--- config.mk ---
export PLATFORM = asap7
export DESIGN_NAME = fifo_rd_ctrl
export DESIGN_NICKNAME = d
export VERILOG_FILES = /design/src/rtl/fifo_pkg.sv /design/src/rtl/sync_2ff.sv /design/src/rtl/fifo_rd_ctrl.sv
export SDC_FILE = /design/constraint.sdc
export NUM_CORES = 1
export LEC_CHECK = 0
export BUFFER_PORTS_ARGS = -buffer_cell BUFx2_ASAP7_75t_R
export CAP_MARGIN = 10
export CORE_UTILIZATION = 58
export CORNER = TC
export DETAILED_ROUTE_END_ITERATION = 7
export GPL_ROUTABILITY_DRIVEN = 1
export PLACE_DENSITY_LB_ADDON = 0.15
export SYNTH_ARGS = -nofsm -noshare
export SYNTH_HDL_FRONTEND = slang
export SYNTH_HIERARCHICAL = 1
export SYNTH_MINIMUM_KEEP_SIZE = 0
export SYNTH_SLANG_ARGS = --single-unit
--- constraint.sdc ---
# times in ps, capacitances in fF
create_clock -name rclk -period 653 [get_ports rclk]
set_input_delay 130.6 -clock rclk [delete_from_list [all_inputs] [get_ports rclk]]
set_output_delay 130.6 -clock rclk [all_outputs]
set_load 2 [all_outputs]
--- src/rtl/fifo_pkg.sv ---
// Shared async-FIFO definitions: default geometry, pointer type and the
// binary/Gray conversions used by both the read- and write-side controllers.
package fifo_pkg;

  localparam int DEF_PTR_WIDTH = 8;
  localparam int DEF_DEPTH     = 256;
  localparam int DEF_READ_GAP  = 4;

  // Pointer carries one extra wrap bit beyond the memory address.
  typedef logic [DEF_PTR_WIDTH:0] ptr_t;

  function automatic ptr_t bin2gray(ptr_t b);
    return b ^ (b >> 1);
  endfunction

  // Each binary bit is the XOR of all Gray bits at or above it.
  function automatic ptr_t gray2bin(ptr_t g);
    ptr_t b;
    b[DEF_PTR_WIDTH] = g[DEF_PTR_WIDTH];
    for (int i = DEF_PTR_WIDTH - 1; i >= 0; i--)
      b[i] = b[i+1] ^ g[i];
    return b;
  endfunction

endpackage

--- src/rtl/sync_2ff.sv ---
// Two-flop synchroniser for a Gray-coded pointer crossing clock domains.
// Ports: clk, rst (async, active-high), d (async input), q (synchronised).
module sync_2ff #(
  parameter int WIDTH = 1
) (
  input  logic             clk,
  input  logic             rst,
  input  logic [WIDTH-1:0] d,
  output logic [WIDTH-1:0] q
);

  logic [WIDTH-1:0] meta;

  always_ff @(posedge clk or posedge rst) begin
    if (rst) begin
      meta <= '0;
      q    <= '0;
    end else begin
      meta <= d;
      q    <= meta;
    end
  end

endmodule

--- src/rtl/fifo_rd_ctrl.sv ---
// Async FIFO read-side controller (rclk domain): syncs the Gray write
// pointer, paces reads, keeps read pointers and empty/half/level flags.
// Ports: rclk, rrst, r_en, g_wptr_async in; rd_strobe, rd_addr, b_rptr,
//   g_rptr, empty, half_empty, read_error, rd_level out.
module fifo_rd_ctrl
  import fifo_pkg::*;
#(
  parameter int PTR_WIDTH = DEF_PTR_WIDTH,
  parameter int DEPTH     = DEF_DEPTH,
  parameter int READ_GAP  = DEF_READ_GAP
) (
  input  logic                 rclk,
  input  logic                 rrst,
  input  logic                 r_en,
  input  logic [PTR_WIDTH:0]   g_wptr_async,
  output logic                 rd_strobe,
  output logic [PTR_WIDTH-1:0] rd_addr,
  output logic [PTR_WIDTH:0]   b_rptr,
  output logic [PTR_WIDTH:0]   g_rptr,
  output logic                 empty,
  output logic                 half_empty,
  output logic                 read_error,
  output logic [PTR_WIDTH:0]   rd_level
);

  localparam int CW = (READ_GAP > 0) ? $clog2(READ_GAP + 1) : 1;
  localparam logic [PTR_WIDTH:0] HALF = (PTR_WIDTH+1)'(DEPTH / 2);
  localparam logic [CW-1:0] GAP = CW'(READ_GAP);

  logic [PTR_WIDTH:0] g_wptr_s;
  logic [PTR_WIDTH:0] b_wptr_s;
  logic [PTR_WIDTH:0] b_rptr_next;
  logic [PTR_WIDTH:0] g_rptr_next;
  logic [PTR_WIDTH:0] level_next;
  logic [CW-1:0]      pace_cnt;
  logic               pace_ok;
  logic               acc;

  sync_2ff #(
    .WIDTH(PTR_WIDTH + 1)
  ) u_wptr_sync (
    .clk(rclk),
    .rst(rrst),
    .d  (g_wptr_async),
    .q  (g_wptr_s)
  );

  assign b_wptr_s = gray2bin(g_wptr_s);

  // pace_cnt never exceeds GAP, so equality doubles as "not below GAP".
  assign pace_ok   = (pace_cnt == GAP);
  assign acc       = r_en & ~empty & pace_ok;
  assign rd_strobe = acc;
  assign rd_addr   = b_rptr[PTR_WIDTH-1:0];

  assign b_rptr_next = b_rptr + {{PTR_WIDTH{1'b0}}, acc};
  assign g_rptr_next = bin2gray(b_rptr_next);

  // Modulo subtraction; the wrap bit keeps full and empty distinct.
  assign level_next = b_wptr_s - b_rptr_next;

  always_ff @(posedge rclk or posedge rrst) begin
    if (rrst) begin
      b_rptr     <= '0;
      g_rptr     <= '0;
      pace_cnt   <= '0;
      empty      <= 1'b1;
      half_empty <= 1'b1;
      read_error <= 1'b0;
      rd_level   <= '0;
    end else begin
      b_rptr     <= b_rptr_next;
      g_rptr     <= g_rptr_next;
      empty      <= (g_rptr_next == g_wptr_s);
      half_empty <= (level_next <= HALF);
      read_error <= r_en & empty;
      rd_level   <= level_next;
      // Waiting on an empty FIFO must not bank pacing credit.
      if (acc)
        pace_cnt <= '0;
      else if (r_en & ~empty & ~pace_ok)
        pace_cnt <= pace_cnt + CW'(1);
    end
  end

endmodule
==> impl_metrics.toml, run 1 <==
[worst_setup_path]
cp_slowest_cell = "DFFASRHQNx1"
cp_max_fo = 10
crit_type = "reg2reg"
end_kind = "flip-flop"
cp_cell_sequence = "INVx3, XNOR2x2, XNOR2x2, XNOR2x2, XOR2x2, FAx1, OR3x1, MAJx2, OA211x2, NOR3x2, XOR2x2, AND4x1, OA31x2"
cpLargestDelayFamily = "XOR/XNOR gates"
cpMostUsedCell = "XNOR2x2"
crit_required_ps = 696
crit_buf_inv = 1
critical_path_arrival_ps = 612
cp-start-kind = "flip-flop"
slowest_delay_ps = 71

[route]
drt_wl_total_um = 664
m4WireLength_um = 63
top_layer = "M5"
drc = 0
drtAntennaViolNets = 0
avgRoutedWirePerCell_um = 1.48
wl_m2_um = 240
viasPerCell = 5.84
first_iter_violations = 62
num_vias = 2622
drtPass1Iterations = 3
m3WireLength_um = 336

[clock_network]
cts_resized = 0
tritoncts = "done"
cts_root_buf = "BUFx2"
clock_path_buffers = 2
clk_latency_ps = 57
cts_made_buffers = 5
clkSinkCount = 50
post-cts-setup-buffers = 0
cts.hold.buffers_added = 0
h-tree-depth = 2
clk_pin_slew_worst_paths_ps = 41

[sta]
fin_crit_sh_pct = 87.2
slew_headroom_pct = 49.4
setup_viol = 0
setup-tns-final_ps = 0
drv_slew = 0
fmax_mhz = 1760
fin_skew_ps = 6.11
worst_pin_slew_ps = 162
whs_ps = 46.4
fin_crit_ps = 569
finalHoldViolations = 0
grt_setup_unrepaired = "false"

[power_and_ir_drop]
total_power_uw = 432
worst_ir_drop_vdd_mv = 2.28
swShare_pct = 40.7
p_leak_uw = 0.0342
seqPwrFrac_pct = 28.8
power_density_nw_per_um2 = 8330
switching_power_uw = 176
combPwrFrac_pct = 61.5
clkPwrFrac_pct = 9.8
p_int_uw = 257

[placement]
place.port_buffers = 50
place_area_sq_um = 51.2
post-dp-hpwl_um = 560
globalplace.congestion = 0.585

[floorplan]
start_util_pct = 59.3
die_x_um = 10.8
io_pins = 51
core_sq_um = 75.1
rows = 32
fp.dieH_um = 10.8
dieArea_sq_um = 116

[min_path]
hold_class = "reg2reg"

[global_route]
grt_overflow = 0
grt_pass1_wl_mm = 1.08
grt_pass1_vias = 2428
grt_max_degree = 19
grt_usage_pct = 7.39

[logic_synthesis]
yosys_warnings = 33
async_flop_share_pct = 100
netlist_area_sq_um = 44.6
ys_seq_area_share_pct = 42.5
synth_seq_cells = 50
syn_area_per_cell_sq_um = 0.153
synthCells = 291
yosysUniqueCellTypes = 44
ys.flop_type = "DFFASRHQNx1"

[cells_and_area]
utilization_pct = 69.1
nets = 397
stdcell_area_sq_um = 51.9
insertedDiodeCount = 0
drive_gt1_share_pct = 43.9
fill_cells = 400
areaGrowthSynthToFinish_pct = 16.4

[run_status]
status = "completed"

[job]
maxCapViolations = 0
==> cells in the final DEF, fill, tap and decap left out, drive strengths merged <==
cell type	n
AOI21	6
OA31	3
OA211	1
AO211	3
OR2	4
AND4	4
AO21	14
OR5	2
BUF	57
XNOR2	47
OA21	4
AND3	8
INV	64
OAI22	1
DFFASRHQN	50
AO22	1
OAI21	4
AO31	2
AO221	1
AND5	2
NOR3	3
OR3	5
MAJ	2
AOI211	3
AND2	12
TIEHI	50
NOR2	10
OR4	9
XOR2	5
NAND2	7
FA	1
==> final timing paths <==
kind	slack, ps	cells after the start	to	startpoint
setup / recovery	84	13	half_empty	u_wptr_sync/q[8]
hold / removal	46	1	u_wptr_sync/q[3]	u_wptr_sync/meta[3]
setup reg to reg	84	13	half_empty	u_wptr_sync/q[8]
hold reg to reg	46	1	u_wptr_sync/q[3]	u_wptr_sync/meta[3]
max in group asynchronous	445	3	rd_level[6]	rrst
min in group asynchronous	75	2	u_wptr_sync/meta[1]	rrst
==> layer usage <==
| metal | GRT usage [%] | vias up |
|---|---|---|
| M7 | 0 | - |
| M6 | 0 | 0 |
| M5 | 2.35 | 0 |
| M4 | 2.69 | 29 |
| M3 | 15.1 | 109 |
| M2 | 16.1 | 1444 |
| M1 | - | 1040 |
==> cell usage after synthesis, drive strengths merged, types with 3 or more instances <==
cell type  instances  area [sq um]
AO21              14          1.22
AOI211             3         0.525
AND3               8         0.729
INV               62          3.32
NOR3               3         0.612
NOR2              10         0.933
OR3                5         0.452
OR2                4         0.350
OR4                9         0.933
AO211              3         0.700
OA21               4         0.408
DFFASRHQN         50          19.0
AND2              12          1.05
AND4               4         0.423
OA31               3         0.656
BUF               13          1.06
NAND2              7         0.671
OAI21              4         0.467
XNOR2             47          7.57
XOR2               5         0.802
AOI21              6         0.700
==> final cells by class <==
cell class,count,area [sq um],share of cell area [%]
flip-flops and latches,50,19.0,36.5
multi-input cells,164,21.1,40.7
inverters,62,3.32,6.41
clock inverters,2,0.146,0.281
repair buffers,51,3.73,7.19
well taps,64,1.87,3.60
clock buffers,6,0.539,1.04
tie cells,50,2.19,4.21
==> per-stage QoR <==
step	cells	worst slack, ps
global route	449	66.6
global placement	441	80.7
floorplan	339	111
CTS	449	83.4
finish	449	83.7
detailed placement	441	76.0
==> power groups by stage <==
| stage | clock network, uW | registers [uW] | logic [uW] |
|---|---|---|---|
| 2_1_floorplan | 0 | 126 | 228 |
| 3_5_place_dp | 0 | 128 | 267 |
| 4_1_cts | 43.4 | 125 | 267 |
| 5_1_grt | 45.9 | 126 | 278 |
| 6_report | 42.3 | 124 | 266 |
| 3_3_place_gp | 0 | 127 | 264 |
==> cell families (layout without fill, tap and decap cells) <==
logic type | count (synthesis) | after routing | synth area share [%]
buffers and inverters | 75 | 121 | 9.85
and+or+nand+nor | 66 | 66 | 14.9
xor gates and xnor gates | 52 | 52 | 18.8
DFF | 50 | 50 | 42.5
AOI/OAI and AO/OA | 43 | 43 | 12.8
adders and majority gates | 3 | 3 | 1.05
other | 2 | 50 | 0.196
==> flip-flops by register name, indices dropped and copies added (netlist names), 3 cells and up <==
| signal | count |
|---|---|
| b_rptr | 9 |
| rd_level | 9 |
| u_wptr_sync/meta | 9 |
| u_wptr_sync/q | 9 |
| g_rptr | 8 |
| pace_cnt | 3 |
No activity file was read; power rests on OpenSTA's default activity.
==> run 2: changes to the inputs <==
Settings changed: RECOVER_POWER set to 25.
==> impl_metrics.toml, run 2 (synthesis gave the netlist of run 1 again) <==
[worst_setup_path]
end_kind = "flip-flop"
crit_buf_inv = 1
critical_path_arrival_ps = 612
cp_max_fo = 10
cp-start-kind = "flip-flop"
cp_slowest_cell = "DFFASRHQNx1"
cpMostUsedCell = "XNOR2x2"
slowest_delay_ps = 71
crit_required_ps = 696
crit_type = "reg2reg"
cpLargestDelayFamily = "XOR/XNOR gates"
cp_cell_sequence = "INVx3, XNOR2x2, XNOR2x2, XNOR2x2, XOR2x2, FAx1, OR3x1, MAJx2, OA211x2, NOR3x2, XOR2x2, AND4x1, OA31x2"

[clock_network]
clkSinkCount = 50
cts.hold.buffers_added = 0
clock_path_buffers = 2
h-tree-depth = 2
post-cts-setup-buffers = 0
cts_made_buffers = 5
clk_pin_slew_worst_paths_ps = 41
cts_root_buf = "BUFx2"
tritoncts = "done"
clk_latency_ps = 57
cts_resized = 0

[sta]
slew_headroom_pct = 49.4
drv_slew = 0
grt_setup_unrepaired = "false"
finalHoldViolations = 0
fin_crit_ps = 569
setup-tns-final_ps = 0
worst_pin_slew_ps = 162
setup_viol = 0
fin_crit_sh_pct = 87.2
fin_skew_ps = 6.11
whs_ps = 46.4
fmax_mhz = 1760

[placement]
dpl.cell_count = 441
place_area_sq_um = 51.2
globalplace.congestion = 0.585
place.port_buffers = 50
post-dp-hpwl_um = 560

[cells_and_area]
utilization_pct = 69.0
drive_gt1_share_pct = 43.6
multi_input_area_sq_um = 21.1
fill_cells = 401
fin_cells = 449
layout_commonest_cell = "BUFx2"
insertedDiodeCount = 0
nets = 397
seq_area_sq_um = 19.0
areaGrowthSynthToFinish_pct = 16.4
stdcell_area_sq_um = 51.9
final_cell_mix = "BUFx2 (55), DFFASRHQNx1 (50), TIEHIx1 (50)"

[global_route]
grt_usage_pct = 7.39
gr-usage-m3_pct = 15.1
grt_overflow = 0
m4_usage_pct = 2.69
grt_pass1_vias = 2428
use_m2_pct = 16.1
grt_pass1_wl_mm = 1.08
grt_most_used_layer = "M2"
grt_max_degree = 19

[route]
drt_wl_total_um = 664
viasPerCell = 5.84
drtAntennaViolNets = 0
drc = 0
drtPass1Iterations = 3
avgRoutedWirePerCell_um = 1.48
first_iter_violations = 62
num_vias = 2624

[power_and_ir_drop]
p_leak_uw = 0.0341
power_density_nw_per_um2 = 8340
worst_ir_drop_vdd_mv = 2.28

[floorplan]
fp.dieH_um = 10.8
io_pins = 51
die_x_um = 10.8
core_sq_um = 75.1
dieArea_sq_um = 116
rows = 32
start_util_pct = 59.3

[job]
maxCapViolations = 0

[min_path]
hold_class = "reg2reg"

[run_status]
status = "completed"
==> run 2: cell types whose count changed in the layout (fill, tap and decap cells not counted) <==
cell,change
INVx3,-1
INVx1,+1
==> run 2: worst paths after layout <==
kind,start,end,slack [ps],cells past startpoint
worst min-delay path,u_wptr_sync/meta[3],u_wptr_sync/q[3],46,1
worst min register to register,u_wptr_sync/meta[3],u_wptr_sync/q[3],46,1
min in group asynchronous,rrst,u_wptr_sync/q[1],100,2
worst max-delay path,u_wptr_sync/q[8],half_empty,84,13
worst max register to register,u_wptr_sync/q[8],half_empty,84,13
max in group asynchronous,rrst,rd_level[6],449,3
==> run 2: through the flow <==
| stage | total power [uW] | worst slack [ps] |
|---|---|---|
| 2_1_floorplan | 354 | 111 |
| 4_1_cts | 435 | 83.4 |
| 3_3_place_gp | 391 | 80.7 |
| 6_report | 432 | 83.7 |
| 3_5_place_dp | 394 | 76.0 |
| 5_1_grt | 450 | 66.6 |
==> run 2: report_power, final <==
group,switching [uW],leakage (uW),internal [uW]
Combinational,134,0.0247,132
Sequential,13.7,0.00866,111
Clock,28.0,0.000733,14.3
Total,176,0.0341,257
==> run 2: layer usage <==
metal,vias to the layer above,share of wire (%),routed length [um]
M3,109,51,336
M5,0,3.5,23
M1,1040,-,-
M2,1446,36,240
M6,0,0,0
M4,29,9.5,63
M7,-,0,0
==> run 2: layout make-up <==
cell class	count	share of cell area (%)
inverter	62	6.35
sequential	50	36.5
timing repair buffer	51	7.20
clock buffer	6	1.04
clock inverter	2	0.281
multi-input combinational	164	40.8
tap	64	3.60
tie	50	4.22
==> run 3: changes to the inputs <==
Settings changed: REMOVE_ABC_BUFFERS set to 1.
==> impl_metrics.toml, run 3 (synthesis gave the netlist of run 1 again) <==
[clock_network]
post-cts-setup-buffers = 0
clock_path_buffers = 2
cts_made_buffers = 5
clk_pin_slew_worst_paths_ps = 43
h-tree-depth = 2
cts_resized = 0
clkSinkCount = 50
tritoncts = "done"
cts.hold.buffers_added = 0
clk_latency_ps = 58
cts_root_buf = "BUFx2"

[cells_and_area]
final_cell_mix = "BUFx2 (56), DFFASRHQNx1 (50), TIEHIx1 (50)"
fill_cells = 404
layout_commonest_cell = "BUFx2"
insertedDiodeCount = 0
stdcell_area_sq_um = 51.8
drive_gt1_share_pct = 43.6
nets = 397
areaGrowthSynthToFinish_pct = 16.2

[sta]
slew_headroom_pct = 52.8
setup-tns-final_ps = 0
finalHoldViolations = 0
drv_slew = 0
grt_setup_unrepaired = "false"
fin_crit_ps = 576
setup_viol = 0
fin_crit_sh_pct = 88.1
fmax_mhz = 1740
fin_ws_ps = 77.4
worst_pin_slew_ps = 151
fin_skew_ps = 6.34

[route]
num_vias = 2635
first_iter_violations = 24
m4WireLength_um = 66
drc = 0
drtPass1Iterations = 4
wl_m2_um = 227
viasPerCell = 5.87
drtAntennaViolNets = 0
drt_wl_total_um = 667
m3WireLength_um = 350
avgRoutedWirePerCell_um = 1.49

[placement]
post-dp-hpwl_um = 565
globalplace.congestion = 0.529
place_area_sq_um = 51.2
place_ws_ps = 70.5
place.port_buffers = 50

[worst_setup_path]
crit_cells = 13
critical_path_arrival_ps = 617
crit_required_ps = 695
cp_max_fo = 10
cpLargestDelayFamily = "XOR/XNOR gates"
cp_slowest_cell = "DFFASRHQNx1"
r2r_cells = 13
worst_r2r_startpoint = "u_wptr_sync/q[8]"
cp_cell_sequence = "INVx3, XNOR2x2, XNOR2x2, XNOR2x2, XOR2x2, FAx1, OR3x1, MAJx2, OA211x2, NOR3x2, XOR2x2, AND4x1, OA31x2"
cpMostUsedCell = "XNOR2x2"
reg2reg_to = "half_empty"
cp-start-kind = "flip-flop"
critPathLaunch = "u_wptr_sync/q[8]"
end_kind = "flip-flop"
crit_type = "reg2reg"
reg2reg_slack_ps = 77
crit_end = "half_empty"
slowest_delay_ps = 71
crit_buf_inv = 1

[job]
maxCapViolations = 0

[power_and_ir_drop]
p_leak_uw = 0.0340
power_density_nw_per_um2 = 8280
worst_ir_drop_vdd_mv = 2.36

[global_route]
grt_overflow = 0
grt_usage_pct = 7.52
grt_pass1_vias = 2599
grt_max_degree = 19
grt_pass1_wl_mm = 1.10

[run_status]
status = "completed"

[floorplan]
io_pins = 51
dieArea_sq_um = 116
start_util_pct = 59.3
core_sq_um = 75.1
rows = 32
die_x_um = 10.8
fp.dieH_um = 10.8

[min_path]
hold_class = "reg2reg"
[run 3: cell types whose count changed in the layout (fill, tap and decap cells not counted)]
cell   change
INVx3      -1
INVx4      +1
BUFx2      +1
BUFx8      -1
[run 3: worst min path at each step]
stage,startpoint,to,slack (ps),cells after the start
floorplan,u_wptr_sync/meta[0],u_wptr_sync/q[0],51,1
global placement,u_wptr_sync/meta[8],u_wptr_sync/q[8],52,1
detailed placement,u_wptr_sync/meta[7],u_wptr_sync/q[7],52,1
CTS,u_wptr_sync/meta[4],u_wptr_sync/q[4],45,1
global route,u_wptr_sync/meta[4],u_wptr_sync/q[4],47,1
finish,u_wptr_sync/meta[4],u_wptr_sync/q[4],44,1
[run 3: worst register-to-register path, stage by stage (launching register included)]
cell         delay [ps]
DFFASRHQNx1          71
INVx3                15
XNOR2x2              53
XNOR2x2              50
XNOR2x2              56
XOR2x2               48
FAx1                 33
OR3x1                39
MAJx2                35
OA211x2              49
NOR3x2               22
XOR2x2               28
AND4x1               34
OA31x2               27
[run 3: routing by layer]
layer / up-vias / track usage (%) / share of wire [%]
M3: 124 / 16.3 / 52
M5: 0 / 2.72 / 3.3
M6: 0 / 0 / 0
M7: - / 0 / 0
M1: 1039 / - / -
M2: 1448 / 15.1 / 34
M4: 24 / 2.55 / 9.9
[run 3: through the flow]
stage / utilization (%) / hold slack [ps] / instances / power [uW]
after floorplan: - / 51.4 / 326 / 347
after global placement: 68.2 / 51.6 / 441 / 391
after detailed placement: 68.2 / 51.7 / 441 / 393
after CTS: 69.0 / 45.2 / 449 / 431
after global routing: 68.9 / 46.6 / 449 / 445
final: 68.9 / 44.2 / 449 / 429
[run 3: cell type report]
cell class              instances  area, sq um  area share (%)
multi-input cells             164         21.1            40.8
flip-flops and latches         50         19.0            36.6
repair buffers                 51         3.73            7.21
inverters                      62         3.30            6.36
tie cells                      50         2.19            4.22
well taps                      64         1.87            3.60
clock buffers                   6        0.437           0.845
clock inverters                 2        0.160           0.310
[run 3: where the power goes]
group	total, uW	switching (uW)	leakage, uW	internal, uW
Sequential	124	13.6	0.00866	111
Combinational	265	134	0.0247	132
Clock	39.1	28.3	0.000588	10.7
Total	429	176	0.0340	253
